===== src/rtl/fb_write_ctrl.sv =====
// Write-side sequencer for the double-buffered frame BRAM: 2x2 decimation, linear addressing, tear-free bank swap.
// Optional drop counter output o_drop_cnt is enabled by defining FB_WRITE_DROP_CNT_EN.
module fb_write_ctrl #(
    parameter int IMG_W  = 320,
    parameter int IMG_H  = 240,
    parameter int ADDR_W = 17
) (
    input  logic              i_clk,
    input  logic              i_rst,
    input  logic [10:0]       i_h_addr,
    input  logic [9:0]        i_v_addr,
    input  logic              i_valid,
    input  logic [11:0]       i_pixel_data,
    input  logic              i_frame_start,
    input  logic              i_rd_frame_done,
    output logic              o_wr_en,
    output logic [ADDR_W-1:0] o_wr_addr,
    output logic [11:0]       o_wr_data,
    output logic              o_wr_bank,
    output logic              o_rd_bank,
    output logic              o_swap,
    output logic              o_frame_ready
`ifdef FB_WRITE_DROP_CNT_EN
    ,
    output logic [15:0]       o_drop_cnt
`endif
);

    localparam int              N_PIX    = IMG_W * IMG_H;
    // One extra bit so a frame filling all 2^ADDR_W locations still counts correctly.
    localparam logic [ADDR_W:0] LAST_PIX = (ADDR_W + 1)'(N_PIX - 1);

    typedef enum logic [1:0] {
        ST_IDLE,
        ST_WRITE,
        ST_WAIT_SWAP
    } state_t;

    state_t            state;
    logic [ADDR_W:0]   pix_cnt;
    logic [9:0]        h_half;
    logic [8:0]        v_half;
    logic              accept;
    logic [ADDR_W-1:0] lin_addr;

    assign h_half = i_h_addr[10:1];
    assign v_half = i_v_addr[9:1];

    assign accept = (state == ST_WRITE) && i_valid && !i_h_addr[0] && !i_v_addr[0]
                    && (int'(h_half) < IMG_W) && (int'(v_half) < IMG_H);

    assign lin_addr = ADDR_W'(v_half) * ADDR_W'(IMG_W) + ADDR_W'(h_half);

    // The reader always owns the bank the writer does not.
    assign o_rd_bank = ~o_wr_bank;

    // NOTE: sequential state uses non-blocking assignments so every register samples pre-edge values.
    always_ff @(posedge i_clk) begin
        if (i_rst) begin
            state         <= ST_IDLE;
            pix_cnt       <= '0;
            o_wr_en       <= 1'b0;
            o_wr_addr     <= '0;
            o_wr_data     <= '0;
            o_wr_bank     <= 1'b0;
            o_swap        <= 1'b0;
            o_frame_ready <= 1'b0;
        end else begin
            o_wr_en <= 1'b0;
            o_swap  <= 1'b0;
            case (state)
                ST_IDLE: begin
                    if (i_frame_start) begin
                        state   <= ST_WRITE;
                        pix_cnt <= '0;
                    end
                end
                ST_WRITE: begin
                    if (i_frame_start) begin
                        pix_cnt <= '0;
                    end else if (accept) begin
                        o_wr_en   <= 1'b1;
                        o_wr_addr <= lin_addr;
                        o_wr_data <= i_pixel_data;
                        pix_cnt   <= pix_cnt + 1'b1;
                        if (pix_cnt == LAST_PIX) begin
                            state         <= ST_WAIT_SWAP;
                            o_frame_ready <= 1'b1;
                        end
                    end
                end
                ST_WAIT_SWAP: begin
                    if (i_rd_frame_done) begin
                        o_wr_bank     <= ~o_wr_bank;
                        o_swap        <= 1'b1;
                        o_frame_ready <= 1'b0;
                        if (i_frame_start) begin
                            state   <= ST_WRITE;
                            pix_cnt <= '0;
                        end else begin
                            state <= ST_IDLE;
                        end
                    end
                end
                default: state <= ST_IDLE;
            endcase
        end
    end

`ifdef FB_WRITE_DROP_CNT_EN
    logic drop_evt;

    // A start while writing abandons the partial frame; a start while waiting loses that camera frame.
    assign drop_evt = i_frame_start &&
                      ((state == ST_WRITE) || ((state == ST_WAIT_SWAP) && !i_rd_frame_done));

    always_ff @(posedge i_clk) begin
        if (i_rst) begin
            o_drop_cnt <= '0;
        end else if (drop_evt && (o_drop_cnt != 16'hFFFF)) begin
            o_drop_cnt <= o_drop_cnt + 16'd1;
        end
    end
`endif

endmodule


===== config.mk =====
export PLATFORM = asap7
export DESIGN_NAME = fb_write_ctrl
export DESIGN_NICKNAME = d
export VERILOG_FILES = /design/src/rtl/fb_write_ctrl.sv
export SDC_FILE = /design/constraint.sdc
export NUM_CORES = 1
export LEC_CHECK = 0
export ABC_AREA = 1
export BUFFER_PORTS_ARGS = -buffer_cell BUFx4_ASAP7_75t_R
export CAP_MARGIN = 20
export CORE_UTILIZATION = 45
export CORNER = BC
export CTS_CLUSTER_DIAMETER = 10
export DETAILED_ROUTE_END_ITERATION = 12
export MAX_ROUTING_LAYER = M5
export PLACE_DENSITY = 0.76
export SLEW_MARGIN = 20
export SYNTH_ARGS = -nofsm -noshare
export SYNTH_HDL_FRONTEND = slang
export SYNTH_SLANG_ARGS = --single-unit

===== constraint.sdc =====
# times in ps, capacitances in fF
create_clock -name i_clk -period 360 [get_ports i_clk]
set_clock_uncertainty 20 [all_clocks]
set_input_delay 90 -clock i_clk [delete_from_list [all_inputs] [get_ports i_clk]]
set_output_delay 90 -clock i_clk [all_outputs]
set_load 2 [all_outputs]

===== asap7_excerpts/config.mk =====
# Excerpt of asap7/config.mk
# The design's config.mk overrides what is set with ?=.
export DONT_USE_CELLS          = *x1p*_ASAP7* *xp*_ASAP7*
export DONT_USE_CELLS          += SDF* ICG*
export IO_PLACER_H             ?= M4
export IO_PLACER_V             ?= M5
export PLACE_DENSITY ?= 0.60
export MIN_ROUTING_LAYER       ?= M2
export MIN_CLK_ROUTING_LAYER   ?= M4
export MAX_ROUTING_LAYER       ?= M7

===== asap7_excerpts/tech.lef =====
# Excerpt of asap7/lef/asap7_tech_1x_201209.lef
LAYER M1
  TYPE ROUTING ;
  DIRECTION VERTICAL ;
  PITCH 0.036 ;
  WIDTH 0.018 ;
END M1
LAYER M2
  TYPE ROUTING ;
  DIRECTION HORIZONTAL ;
  WIDTH 0.018 ;
  PITCH 0.045 0.036 ;
END M2
LAYER M3
  TYPE ROUTING ;
  DIRECTION VERTICAL ;
  PITCH 0.036 ;
  WIDTH 0.018 ;
END M3
LAYER M4
  TYPE ROUTING ;
  DIRECTION HORIZONTAL ;
  PITCH 0.048 ;
  WIDTH 0.024 ;
END M4
LAYER M5
  TYPE ROUTING ;
  DIRECTION VERTICAL ;
  PITCH 0.048 ;
  WIDTH 0.024 ;
END M5
LAYER M6
  TYPE ROUTING ;
  DIRECTION HORIZONTAL ;
  PITCH 0.064 ;
  WIDTH 0.032 ;
END M6
LAYER M7
  TYPE ROUTING ;
  DIRECTION VERTICAL ;
  PITCH 0.064 ;
  WIDTH 0.032 ;
  TYPE ROUTING ;
  DIRECTION VERTICAL ;
END M7
# Excerpt of asap7/lef/asap7sc7p5t_28_R_1x_220121a.lef
SITE asap7sc7p5t
  CLASS CORE ;
  SIZE 0.054 BY 0.270 ;
END asap7sc7p5t

===== asap7_excerpts/setRC.tcl =====
# Excerpt of asap7/setRC.tcl
# kohm/um and fF/um, for estimates until the routed wires are extracted.
set_layer_rc -layer M2 -resistance 4.62311E-02 -capacitance 1.84542E-01
set_layer_rc -layer M3 -resistance 3.63251E-02 -capacitance 1.53955E-01
set_layer_rc -layer M4 -resistance 2.03083E-02 -capacitance 1.89434E-01
set_layer_rc -layer M5 -resistance 1.93005E-02 -capacitance 1.71593E-01
set_layer_rc -layer M6 -resistance 1.18619E-02 -capacitance 1.76146E-01
set_layer_rc -layer M7 -resistance 1.25311E-02 -capacitance 1.47030E-01
set_wire_rc -signal -resistance 3.23151E-02 -capacitance 1.73323E-01
set_wire_rc -clock -resistance 5.13971E-02 -capacitance 1.44549E-01

===== asap7_excerpts/cells.lib =====
/* Excerpt of the cell library that the flow read, with its values unchanged. Cells: for some kinds
   of gate, the type with the most total area after synthesis of run 1. It also covers part of the
   worst setup path after layout of run 1. Delay tables are given for some arcs of that path, cut to
   the rows and columns near its slews and loads. Of an arc's conditions, only those that set its
   delay on the path are kept. All files have the units and conditions of the first. Other cells,
   attributes and tables are omitted. */
/* asap7/lib/NLDM/asap7sc7p5t_AO_RVT_FF_nldm_211120.lib.gz */
library (asap7sc7p5t_AO_RVT_FF_nldm_211120) {
  delay_model : table_lookup;
  capacitive_load_unit (1,ff);
  leakage_power_unit : "1pW";
  time_unit : "1ps";
  voltage_unit : "1V";
  input_threshold_pct_fall : 50;
  input_threshold_pct_rise : 50;
  nom_temperature : 0;
  nom_voltage : 0.77;
  output_threshold_pct_fall : 50;
  output_threshold_pct_rise : 50;
  slew_lower_threshold_pct_fall : 10;
  slew_lower_threshold_pct_rise : 10;
  slew_upper_threshold_pct_fall : 90;
  slew_upper_threshold_pct_rise : 90;
  operating_conditions (PVT_0P77V_0C) {
    process : 1;
    temperature : 0;
    voltage : 0.77;
  }
  lu_table_template (delay_template_7x7_x1) {
    variable_1 : input_net_transition;
    variable_2 : total_output_net_capacitance;
  }
  cell (AOI21x1_ASAP7_75t_R) {
    area : 0.11664;
    pin (Y) {
      direction : output;
      function : "(!A1 * !B) + (!A2 * !B)";
      max_capacitance : 23.04;
      timing () {
        related_pin : "A1";
        timing_sense : negative_unate;
        timing_type : combinational;
        cell_fall (delay_template_7x7_x1) {
          index_1 ("5, 10, 20, 40");
          index_2 ("1.44, 2.88, 5.76");
          values ( \
            "7.81533, 10.717, 16.4825", \
            "9.24866, 12.1756, 17.986", \
            "11.6772, 15.1407, 21.0177", \
            "14.7353, 19.315, 26.7816" \
          );
        }
      }
    }
    pin (A1) {
      direction : input;
      capacitance : 1.23979;
    }
    pin (A2) {
      direction : input;
      capacitance : 1.08977;
    }
    pin (B) {
      direction : input;
      capacitance : 1.24162;
    }
  }
}
/* asap7/lib/NLDM/asap7sc7p5t_INVBUF_RVT_FF_nldm_220122.lib.gz */
library (asap7sc7p5t_INVBUF_RVT_FF_nldm_211120) {
  lu_table_template (delay_template_7x7_x1) {
    variable_1 : input_net_transition;
    variable_2 : total_output_net_capacitance;
  }
  cell (INVx1_ASAP7_75t_R) {
    area : 0.04374;
    leakage_power () {
      value : 32.6162;
    }
    pin (Y) {
      direction : output;
      function : "!A";
      max_capacitance : 46.08;
      timing () {
        related_pin : "A";
        timing_sense : negative_unate;
        timing_type : combinational;
        cell_rise (delay_template_7x7_x1) {
          index_1 ("10, 20");
          index_2 ("0.72, 1.44, 2.88");
          values ( \
            "6.61307, 8.77241, 12.5882", \
            "8.68634, 11.5546, 16.0743" \
          );
        }
      }
    }
    pin (A) {
      direction : input;
      capacitance : 0.683716;
    }
  }
}
/* asap7/lib/NLDM/asap7sc7p5t_OA_RVT_FF_nldm_211120.lib.gz */
library (asap7sc7p5t_OA_RVT_FF_nldm_211120) {
  cell (OA21x2_ASAP7_75t_R) {
    area : 0.10206;
    leakage_power () {
      value : 118.393;
    }
    pin (Y) {
      direction : output;
      function : "(A1 * B) + (A2 * B)";
      max_capacitance : 92.16;
    }
    pin (A1) {
      direction : input;
      capacitance : 0.618357;
    }
    pin (A2) {
      direction : input;
      capacitance : 0.64849;
    }
    pin (B) {
      direction : input;
      capacitance : 0.636321;
    }
  }
}
/* asap7/lib/NLDM/asap7sc7p5t_SIMPLE_RVT_FF_nldm_211120.lib.gz */
library (asap7sc7p5t_SIMPLE_RVT_FF_nldm_250407) {
  lu_table_template (delay_template_7x7) {
    variable_1 : input_net_transition;
    variable_2 : total_output_net_capacitance;
  }
  cell (FAx1_ASAP7_75t_R) {
    area : 0.20412;
    pin (CON) {
      direction : output;
      function : "(!A * !B) + (!A * !CI) + (!B * !CI)";
      max_capacitance : 46.08;
      timing () {
        related_pin : "CI";
        timing_sense : negative_unate;
        timing_type : combinational;
        when : "(!A * B)";
        cell_rise (delay_template_7x7) {
          index_1 ("5, 10, 20");
          index_2 ("0.72, 1.44");
          values ( \
            "13.4748, 17.357", \
            "14.9002, 18.8075", \
            "17.9819, 21.8717" \
          );
        }
      }
    }
    pin (SN) {
      direction : output;
      function : "(A * B * !CI) + (A * !B * CI) + (!A * B * CI) + (!A * !B * !CI)";
      max_capacitance : 46.08;
    }
    pin (A) {
      direction : input;
      capacitance : 2.04328;
    }
    pin (B) {
      direction : input;
      capacitance : 2.24198;
    }
    pin (CI) {
      direction : input;
      capacitance : 1.65129;
    }
  }
  cell (NAND2x2_ASAP7_75t_R) {
    area : 0.1458;
    pin (Y) {
      direction : output;
      function : "(!A) + (!B)";
      max_capacitance : 92.16;
      timing () {
        related_pin : "A";
        timing_sense : negative_unate;
        timing_type : combinational;
        cell_rise (delay_template_7x7) {
          index_1 ("20, 40, 80");
          index_2 ("2.88, 5.76, 11.52");
          values ( \
            "14.6549, 18.7669, 26.515", \
            "19.5022, 24.8643, 33.517", \
            "26.5498, 33.5988, 44.9362" \
          );
        }
      }
    }
    pin (A) {
      direction : input;
      capacitance : 2.09909;
    }
    pin (B) {
      direction : input;
      capacitance : 2.22176;
    }
  }
  cell (NOR2x1_ASAP7_75t_R) {
    area : 0.08748;
    pin (Y) {
      direction : output;
      function : "(!A * !B)";
      max_capacitance : 46.08;
      timing () {
        related_pin : "B";
        timing_sense : negative_unate;
        timing_type : combinational;
        cell_fall (delay_template_7x7) {
          index_1 ("10, 20, 40");
          index_2 ("0.72, 1.44");
          values ( \
            "7.09374, 9.07232", \
            "8.81029, 11.4265", \
            "11.1162, 14.5169" \
          );
        }
      }
    }
    pin (A) {
      direction : input;
      capacitance : 1.08944;
    }
    pin (B) {
      direction : input;
      capacitance : 1.10419;
    }
  }
}
/* asap7/lib/NLDM/asap7sc7p5t_SEQ_RVT_FF_nldm_220123.lib */
library (asap7sc7p5t_SEQ_RVT_FF_nldm_220123) {
  cell (DFFHQNx1_ASAP7_75t_R) {
    area : 0.2916;
    leakage_power () {
      value : 150.698;
    }
    pin (QN) {
      direction : output;
      function : "IQN";
      max_capacitance : 46.08;
    }
    pin (CLK) {
      direction : input;
      capacitance : 0.52201;
    }
    pin (D) {
      direction : input;
      capacitance : 0.62135;
    }
    ff (IQN,IQNN) {
      clocked_on : "CLK";
      next_state : "!D";
    }
  }
}

# Cells and area after synthesis of run 1, for the excerpt's cell types
[synth_cell_usage]
columns = ["lib_cell", "count", "total_area_um2"]
rows = [
  ["DFFHQNx1", 53, 15.455],
  ["OA21x2", 66, 6.736],
  ["INVx1", 65, 2.843],
  ["AOI21x1", 24, 2.799],
  ["NOR2x1", 28, 2.449],
  ["NAND2x2", 5, 0.729],
  ["FAx1", 3, 0.612],
  ["types not in the excerpt (22)", 137, 15.367],
  ["all cells", 381, 46.991],
]

# Worst setup path after layout of run 1, arc by arc
# Loads are pin plus wire capacitance. Wire resistance can move a delay away from a plain table lookup.
[layout_path_start]
path_type = "input to register"
input_arrival_ps = 90.0
[layout_path_arcs]
columns = ["lib_cell", "arc", "edges", "input_wire_delay_ps", "in_slew_ps", "output_load_fF", "arc_delay_ps"]
rows = [
  ["BUFx4", "A -> Y", "fall -> fall", 0.0, 0.1, 4.11, 18.4],
  ["AND2x2", "A -> Y", "fall -> fall", 0.4, 11.2, 1.77, 17.4],
  ["FAx1", "CI -> CON", "fall -> rise", 0.1, 8.1, 0.71, 14.3],
  ["INVx1", "A -> Y", "rise -> fall", 0.0, 24.8, 2.33, 13.6],
  ["FAx1", "B -> CON", "fall -> rise", 0.2, 17.5, 4.75, 39.5],
  ["NOR2x1", "A -> Y", "rise -> fall", 0.4, 69.3, 0.70, 16.8],
  ["INVx1", "A -> Y", "fall -> rise", 0.0, 18.5, 1.28, 10.5],
  ["AOI21x1", "A1 -> Y", "rise -> fall", 0.1, 12.7, 3.35, 13.8],
  ["NAND2x2", "B -> Y", "fall -> rise", 0.2, 20.3, 3.33, 13.6],
  ["NOR2x2", "B -> Y", "rise -> fall", 0.3, 16.1, 5.81, 14.5],
  ["NAND2x2", "A -> Y", "fall -> rise", 0.3, 20.2, 2.91, 14.7],
  ["NOR2x1", "B -> Y", "rise -> fall", 0.2, 16.3, 0.77, 8.3],
  ["AO21x1", "A1 -> Y", "fall -> fall", 0.1, 9.4, 1.34, 17.4],
  ["AOI21x1", "A1 -> Y", "fall -> rise", 0.1, 10.2, 0.67, 7.9],
]
[layout_capture]
arrival_ps = 313.1
required_ps = 373.8
setup_slack_ps = 60.7

==> results of run 1 <==
==> worst max-delay path by stage <==
stage / end / cells after the start / start / slack [ps]
after floorplan: o_wr_addr[16] / 13 / i_v_addr[1] / 42
after global placement: o_wr_addr[16] / 14 / i_v_addr[1] / 15
after detailed placement: o_wr_addr[16] / 14 / i_v_addr[1] / 11
after CTS: o_wr_addr[16] / 14 / i_v_addr[1] / 61
after global routing: o_wr_addr[16] / 14 / i_v_addr[1] / 51
final: o_wr_addr[16] / 14 / i_v_addr[1] / 61
==> metal layers <==
metal / GRT usage (%) / vias up / routed length (um) / part of all wire, %
M4: 1.68 / 52 / 45 / 5.7
M1: - / 1334 / - / -
M7: - / - / 0 / 0
M2: 14.2 / 1645 / 302 / 38
M3: 14.0 / 110 / 396 / 50
M6: - / 0 / 0 / 0
M5: 2.93 / 0 / 43 / 5.5
==> cells in the mapped netlist <==
cell type,number
OA21x2,66
INVx1,65
DFFHQNx1,53
NOR2x1,28
AOI21x1,24
NAND2x1,23
AND3x1,21
XOR2x2,17
OAI21x1,11
AO21x1,10
BUFx2,10
AND2x2,9
NAND2x2,5
XOR2x1,5
XNOR2x2,4
AOI211x1,3
BUFx6f,3
FAx1,3
INVx2,3
NAND3x1,3
NOR2x2,3
OR4x1,3
BUFx4f,2
OR2x2,2
AND2x4,1
AND4x1,1
NAND3x2,1
OA211x2,1
XNOR2x1,1
==> per-stage QoR <==
| step | setup slack, ps | total power, mW |
|---|---|---|
| floorplan | 42.2 | 0.330 |
| global placement | 15.1 | 0.351 |
| detailed placement | 10.6 | 0.352 |
| CTS | 60.7 | 0.465 |
| global route | 51.2 | 0.476 |
| finish | 60.7 | 0.462 |
==> flip-flops by register name (all words and copies together), names as in the netlist <==
| signal | flops |
|---|---|
| o_frame_ready | 1 |
| o_swap | 1 |
| o_wr_addr | 17 |
| o_wr_bank | 1 |
| o_wr_data | 12 |
| o_wr_en | 1 |
| pix_cnt | 18 |
| state | 2 |
==> layout make-up <==
class,count,share of cell area [%]
Tap cell,74,3.83
Sequential cell,53,27.4
Multi-Input combinational cell,245,48.1
Clock buffer,7,1.19
Timing Repair Buffer,76,13.9
Inverter,68,5.35
Clock inverter,1,0.207
==> worst reg2reg max path: stages (launching register included) <==
cell	delay (ps)
DFFHQNx1	52
INVx1	14
NOR2x1	10
AND4x1	27
AND2x4	18
NOR2x2	12
NOR2x2	10
BUFx6f	23
AND3x1	32
NAND2x1	10
AOI21x1	9
AND2x2	16
==> kinds of logic after synthesis <==
family	count (synthesis)
and+or+nand+nor	100
DFF	53
xor gates and xnor gates	27
AOI/OAI and AO/OA	115
adders and majority gates	3
buffers and inverters	83
==> power groups by stage <==
| stage | clock, mW | sequential, mW | combinational, mW |
|---|---|---|---|
| after global placement | 0 | 0.232 | 0.119 |
| after global routing | 0.128 | 0.223 | 0.125 |
| after floorplan | 0 | 0.231 | 0.0984 |
| after CTS | 0.121 | 0.223 | 0.121 |
| final | 0.120 | 0.223 | 0.120 |
| after detailed placement | 0 | 0.232 | 0.121 |
==> layout by cell type, fill, tap and decap left out <==
cell type	instances
AND4x1	1
AOI21x1	24
AND2x4	1
BUFx4	71
NAND3x2	1
OR2x2	2
BUFx2	6
OR4x1	3
NAND2x2	5
NAND2x1	23
NOR2x1	28
AO21x1	10
AOI211x1	3
XOR2x2	17
AND2x2	9
XNOR2x2	4
NOR2x2	3
BUFx3	2
XOR2x1	5
INVx2	3
OA21x2	66
AND3x1	21
BUFx12	1
NAND3x1	3
OAI21x1	11
OA211x2	1
FAx1	3
INVx6	1
INVx1	65
XNOR2x1	1
DFFHQNx1	53
BUFx6f	3
==> flow_summary.toml, run 1 <==
[clock_tree]
worstSkewPairLatency_ps = 43
htree_levels = 2
cts_resized = 0
tritoncts = "done"
cts_max_path_buffers = 2
cts.root.buffer_cell = "BUFx2"
numClockSinks = 53
cts_hold_buf = 0
post-cts-setup-buffer-count = 0
cts-buffers-inserted = 5
clock_pin_transition_on_the_worst_setup_and_hold_timing_paths_ps = 36

[route]
antenna_violating_nets_post_route = 0
first_drt_iteration_drcs = 95
drt-wirelength-per-cell_um = 1.50
avgViaCountPerCell = 5.99
num_vias = 3141
drt-total-wl_um = 787
drt_drc_violations_left = 0
firstDrtPassIters = 3

[synth]
synthCells = 381
yosys.area_share.adder_pct = 1.30
yosys_warnings = 1
netlist.top_cell.by_area = "DFFHQNx1"
ys_seq_area_share_pct = 32.9
yosys.area_share.simple_pct = 20.8
synth_compound_gate_area_share_pct = 26.2
synth.cell_area_um2 = 47.0
yosysUniqueCellTypes = 29
synthesis.area_per_instance_um2 = 0.123
synth_comb_area_leader = "compound AO/OA/AOI/OAI gates"
synth-seq-cells = 53
synth_xor_area_share_pct = 9.40
ys_top_cells_by_area = "DFFHQNx1 (33%), OA21x2 (14%), INVx1 (6.1%)"
synth_nets = 422
netlist.area_leader.share_pct = 32.9

[sta]
layout_min_cycle_time_ps = 299
setup_tns_ps = 0
transition_time_at_the_pin_with_the_least_slew_margin_ps = 87.7
max_clock_freq_mhz = 3340
maxSlewViolCount = 0
timing.max_slew.rel_slack_pct = 72.6
holdWs_ps = 19.1
rsz0062_at_grt = "no"
final.period_utilization_pct = 83.1
setup-violations-final = 0
final_hold_viol_count = 0

[final_layout]
filler_cell_count = 553
antenna_cells = 0
post_layout_inst_area_um2 = 56.4
regArea_um2 = 15.5
fin_util_pct = 55.6
final_layout_size_suffix_gt1_share_pct = 43.6
area.growth.synth_to_final_pct = 20.0
final_cells = 524
multi_input_comb_area_um2 = 27.1
nNetsFinal = 490

[floorplanning]
dieArea_um2 = 149
boundary_pin_count = 72
fp-row-count = 37
die_outline_width_um = 12.2
core_box_area_um2 = 101
die_height_um = 12.2
start_util_pct = 46.3

[worst_setup_path]
critPathMaxStageDelay_ps = 39
regToRegSetupSlack_ps = 99
timing.critical_path.slowest_stage_cell = "FAx1"
crit_chain = "BUFx4, AND2x2, FAx1, INVx1, FAx1, NOR2x1, INVx1, AOI21x1, NAND2x2, NOR2x2, NAND2x2, NOR2x1, AO21x1, AOI21x1"
critical_path.startpoint_type = "input port"
critical_path_buf_inv_count = 3
worst-endpoint-required_ps = 374
worst-endpoint-arrival_ps = 313
critPathTopFamily = "simple AND/OR/NAND/NOR gates"
crit_fanout = 4
crit_path_end_kind = "flop"
r2r_end = "pix_cnt[14]"
crit_type = "input port to flop"
r2r.worst_path.cells = 11
r2r_start = "state[1]"

[grt]
global_route_wire_length_before_repair_um = 1350
global_route.overflow_total = 0
grt_usage_pct = 8.79
grt_max_degree = 29
vias_in_the_first_global_route = 3154

[power_and_ir_drop]
power.share.sequential_pct = 48.2
peakVddDrop_uv = 3450
p_switching_uw = 134
pint_uw = 328
clockPowerShare_pct = 25.9
comb_power_share_pct = 25.9
power.static_leakage_nw = 38.3
power_density_nw_per_um2 = 8200
power.switching_fraction_pct = 29.0

[run_status]
outcome = "finished, final reports clean"

[worst_hold_path]
hold-path-endpoint = "pix_cnt[6]"
hold_path_startpoint = "pix_cnt[6]"
hold_path_class = "flop to flop"
min_path_cells = 1

[place]
postPlaceCellArea_um2 = 55.6
place_congestion = 0.563
placed_cells = 516
portBuffers = 71
detailed_place_hpwl_um = 640

[run]
drv.max_cap_violation_count = 0
(Power assumes the default switching activity.)
==> inputs of run 2 (changes only) <==
==> constraint.sdc (replaced) <==
# times in ps, capacitances in fF
create_clock -name i_clk -period 300 [get_ports i_clk]
set_clock_uncertainty 20 [all_clocks]
set_input_delay 75 -clock i_clk [delete_from_list [all_inputs] [get_ports i_clk]]
set_output_delay 75 -clock i_clk [all_outputs]
set_load 2 [all_outputs]
==> flow_summary.toml, run 2 (synthesis gave the netlist of run 1 again) <==
[clock_tree]
worstSkewPairLatency_ps = 44
cts.root.buffer_cell = "BUFx2"
cts_hold_buf = 0
clock_pin_transition_on_the_worst_setup_and_hold_timing_paths_ps = 36
post-cts-setup-buffer-count = 0
numClockSinks = 53
cts_max_path_buffers = 2
htree_levels = 2
cts_resized = 0
cts-buffers-inserted = 5
tritoncts = "done"

[floorplanning]
core_box_area_um2 = 101
start_util_pct = 46.3
die_outline_width_um = 12.2
dieArea_um2 = 149
fp-row-count = 37
boundary_pin_count = 72
die_height_um = 12.2

[final_layout]
final_cells = 537
antenna_cells = 0
area.growth.synth_to_final_pct = 22.8
most-common-layout-cells = "BUFx4 (71), OA21x2 (66), INVx1 (65)"
nNetsFinal = 503
largest_register_ff_count = 18
fin_util_pct = 56.9
largest_registers = "pix_cnt (18), o_wr_addr (17), o_wr_data (12)"
largest_register = "pix_cnt"
final_layout_size_suffix_gt1_share_pct = 45.1
final_common_cell = "BUFx4"

[place]
portBuffers = 71
place_congestion = 0.585
placed_cells = 529
detailed_place_hpwl_um = 643

[sta]
final_hold_viol_count = 0
final.period_utilization_pct = 87.9
maxSlewViolCount = 0
setup-violations-final = 0
rsz0062_at_grt = "no"
layout_min_cycle_time_ps = 264
timing.max_slew.rel_slack_pct = 83.7
transition_time_at_the_pin_with_the_least_slew_margin_ps = 52.2
max_clock_freq_mhz = 3790

[route]
antenna_violating_nets_post_route = 0
avgViaCountPerCell = 5.92
firstDrtPassIters = 3
num_vias = 3179
drt-total-wl_um = 785
drt-wirelength-per-cell_um = 1.46
first_drt_iteration_drcs = 60
drt_drc_violations_left = 0

[grt]
global_route.overflow_total = 0
grt.m2_usage_pct = 13.8
groute.layer.m4.usage_pct = 1.82
global_route_wire_length_before_repair_um = 1360
grt_usage_pct = 8.83
grt_most_used_layer = "M3"
grt_max_degree = 31
vias_in_the_first_global_route = 3192
grt_use_m3_pct = 14.8

[power_and_ir_drop]
peakVddDrop_uv = 4000
power.static_leakage_nw = 39.5
power_density_nw_per_um2 = 10100
post-layout-total-power_uw = 582

[worst_setup_path]
critical_path.startpoint_type = "input port"
r2r.worst_path.cells = 10
worst-endpoint-arrival_ps = 277
critPathLaunch = "i_v_addr[1]"
worst-endpoint-required_ps = 313
r2r_start = "state[1]"
crit_path_end_kind = "flop"
crit_type = "input port to flop"
crit_fanout = 3

[worst_hold_path]
hold_path_startpoint = "pix_cnt[6]"
hold_path_class = "flop to flop"
min_path_cells = 1

[run_status]
outcome = "finished, final reports clean"

[run]
drv.max_cap_violation_count = 0
[run 2: cell types whose count changed in the layout (fill, tap and decap cells not counted), sizes merged]
cell  before  now
BUF       83   95
INV       69   70
[run 2: worst paths after layout]
| check | to | slack [ps] |
|---|---|---|
| hold reg to reg | pix_cnt[6] | 19 |
| setup / recovery | o_wr_addr[16] | 36 |
| setup reg to reg | pix_cnt[6] | 47 |
| hold / removal | pix_cnt[6] | 19 |
[run 2: routing by layer]
layer / part of all wire [%] / vias to the layer above / routed length [um]
M3: 50 / 125 / 395
M7: 0 / - / 0
M1: - / 1359 / -
M4: 6.0 / 50 / 47
M2: 39 / 1645 / 303
M6: 0 / 0 / 0
M5: 4.8 / 0 / 38
[run 2: cell type report]
type / count / area, um^2
fill: 540 / 43.7
clock inverter: 2 / 0.175
multi-input combinational: 245 / 27.1
tap: 74 / 2.16
sequential: 53 / 15.5
timing repair buffer: 89 / 9.00
clock buffer: 6 / 0.802
inverter: 68 / 3.02
[run 2: report_power, final]
group	internal [mW]	switching (mW)	leakage, nW
logic	0.0793	0.0710	29.9
clock network	0.0729	0.0910	0.805
registers	0.266	0.00110	8.74
total	0.419	0.163	39.5
[run 2: per-stage QoR]
stage | setup slack [ps] | TNS [ps] | hold slack (ps) | cell area, um^2
global placement | -9.03 | -21.0 | 17.2 | 56.7
finish | 36.4 | 0 | 19.3 | 57.7
CTS | 36.3 | 0 | 19.5 | 57.7
global route | 27.4 | 0 | 20.4 | 57.7
detailed placement | -13.4 | -37.7 | 18.0 | 56.7
floorplan | 3.36 | 0 | 16.5 | 47.0
[run 2: critical path, cell delays in order]
cell	delay [ps]
BUFx4	16
AND2x2	16
FAx1	14
INVx1	13
FAx1	30
NOR2x1	12
INVx1	9
AOI21x1	13
NAND2x2	13
NOR2x2	14
NAND2x2	15
NOR2x1	8
AO21x1	18
AOI21x1	8
==> inputs of run 3 (changes only) <==
--- a/config.mk
+++ b/config.mk
@@ -14,6 +14,7 @@
 export DETAILED_ROUTE_END_ITERATION = 12
 export MAX_ROUTING_LAYER = M5
 export PLACE_DENSITY = 0.76
+export RECOVER_POWER = 50
 export SLEW_MARGIN = 20
 export SYNTH_ARGS = -nofsm -noshare
 export SYNTH_HDL_FRONTEND = slang
==> flow_summary.toml, run 3 (synthesis gave the netlist of run 1 again) <==
[run_status]
outcome = "finished, final reports clean"

[worst_setup_path]
critPathTopFamily = "simple AND/OR/NAND/NOR gates"
number_of_stages_on_the_worst_setup_path = 14
crit_chain = "BUFx4, AND2x2, FAx1, INVx1, FAx1, NOR2x1, INVx1, AOI21x1, NAND2x2, NOR2x2, NAND2x2, NOR2x1, AO21x1, AOI21x1"
critPathLaunch = "i_v_addr[1]"
critical_path.startpoint_type = "input port"
critical_path_buf_inv_count = 3
crit_fanout = 3
worst-endpoint-arrival_ps = 277
critPathMaxStageDelay_ps = 30
regToRegSetupSlack_ps = 43
crit_type = "input port to flop"
timing.critical_path.slowest_stage_cell = "FAx1"
crit_path_end_kind = "flop"
worst-endpoint-required_ps = 313
critPathCapture = "o_wr_addr[16]"
r2r_end = "pix_cnt[6]"
r2r.worst_path.cells = 10
r2r_start = "state[1]"

[final_layout]
largest_registers = "pix_cnt (18), o_wr_addr (17), o_wr_data (12)"
antenna_cells = 0
regArea_um2 = 15.5
final_cells = 537
nNetsFinal = 503
final_common_cell = "BUFx4"
final_layout_size_suffix_gt1_share_pct = 45.1
filler_cell_count = 542
multi_input_comb_area_um2 = 27.1
fin_util_pct = 56.8
largest_register = "pix_cnt"
most-common-layout-cells = "BUFx4 (70), OA21x2 (66), INVx1 (65)"
area.growth.synth_to_final_pct = 22.5
post_layout_inst_area_um2 = 57.6
largest_register_ff_count = 18

[grt]
grt_usage_pct = 8.83
grt_max_degree = 31
global_route.overflow_total = 0
vias_in_the_first_global_route = 3192
global_route_wire_length_before_repair_um = 1360

[clock_tree]
cts_resized = 0
cts_max_path_buffers = 2
cts-buffers-inserted = 5
tritoncts = "done"
post-cts-setup-buffer-count = 0
cts.root.buffer_cell = "BUFx2"
clock_pin_transition_on_the_worst_setup_and_hold_timing_paths_ps = 37
numClockSinks = 53
worstSkewPairLatency_ps = 45
cts_hold_buf = 0
htree_levels = 2

[floorplanning]
die_height_um = 12.2
start_util_pct = 46.3
fp-row-count = 37
die_outline_width_um = 12.2
core_box_area_um2 = 101
dieArea_um2 = 149
boundary_pin_count = 72

[sta]
max_clock_freq_mhz = 3780
final.period_utilization_pct = 88.1
layout_min_cycle_time_ps = 264
setup-violations-final = 0
rsz0062_at_grt = "no"
transition_time_at_the_pin_with_the_least_slew_margin_ps = 81.6
timing.max_slew.rel_slack_pct = 74.5
maxSlewViolCount = 0
final_hold_viol_count = 0

[route]
avgViaCountPerCell = 6.01
drt-wirelength-per-cell_um = 1.46
firstDrtPassIters = 2
antenna_violating_nets_post_route = 0
num_vias = 3227
drt-total-wl_um = 786
drt_drc_violations_left = 0
first_drt_iteration_drcs = 59

[worst_hold_path]
hold_path_class = "flop to flop"

[power_and_ir_drop]
post-layout-total-power_uw = 582
peakVddDrop_uv = 3990
power_density_nw_per_um2 = 10100
power.static_leakage_nw = 39.1

[place]
postPlaceCellArea_um2 = 56.7
placed_cells = 529
place_congestion = 0.585
portBuffers = 71
detailed_place_hpwl_um = 643

[run]
drv.max_cap_violation_count = 0
run 3: metrics by stage:
stage,setup TNS (ps),setup WS [ps],hold WS (ps)
3_5_place_dp,-37.7,-13.4,18.0
2_1_floorplan,0,3.36,16.5
3_3_place_gp,-21.0,-9.03,17.2
6_report,0,35.7,19.6
5_1_grt,0,27.1,20.4
4_1_cts,0,36.3,19.5
run 3: area by class of cell:
class                   instances  area share [%]
clock buffers                   6            1.39
clock inverters                 2           0.304
inverters                      68            5.24
multi-input cells             245            47.0
flip-flops and latches         53            26.8
well taps                      74            3.75
repair buffers                 89            15.5
run 3: power by group:
group / total (mW) / internal, mW / switching, mW
Combinational: 0.150 / 0.0791 / 0.0709
Sequential: 0.268 / 0.266 / 0.00111
Clock: 0.164 / 0.0729 / 0.0913
Total: 0.582 / 0.418 / 0.163
run 3: worst min-delay path by stage:
stage,from,slack (ps),cells past startpoint,endpoint
after floorplan,pix_cnt[6],17,1,pix_cnt[6]
after global routing,pix_cnt[6],20,1,pix_cnt[6]
after CTS,pix_cnt[6],20,1,pix_cnt[6]
final,pix_cnt[6],20,1,pix_cnt[6]
after global placement,pix_cnt[6],17,1,pix_cnt[6]
after detailed placement,pix_cnt[6],18,1,pix_cnt[6]
run 3: routing by layer:
layer,wire [um],vias to the layer above,track usage (%)
M7,0,-,-
M6,0,0,-
M5,38,0,2.40
M4,51,51,1.82
M3,394,138,14.8
M2,302,1678,13.8
M1,-,1360,-
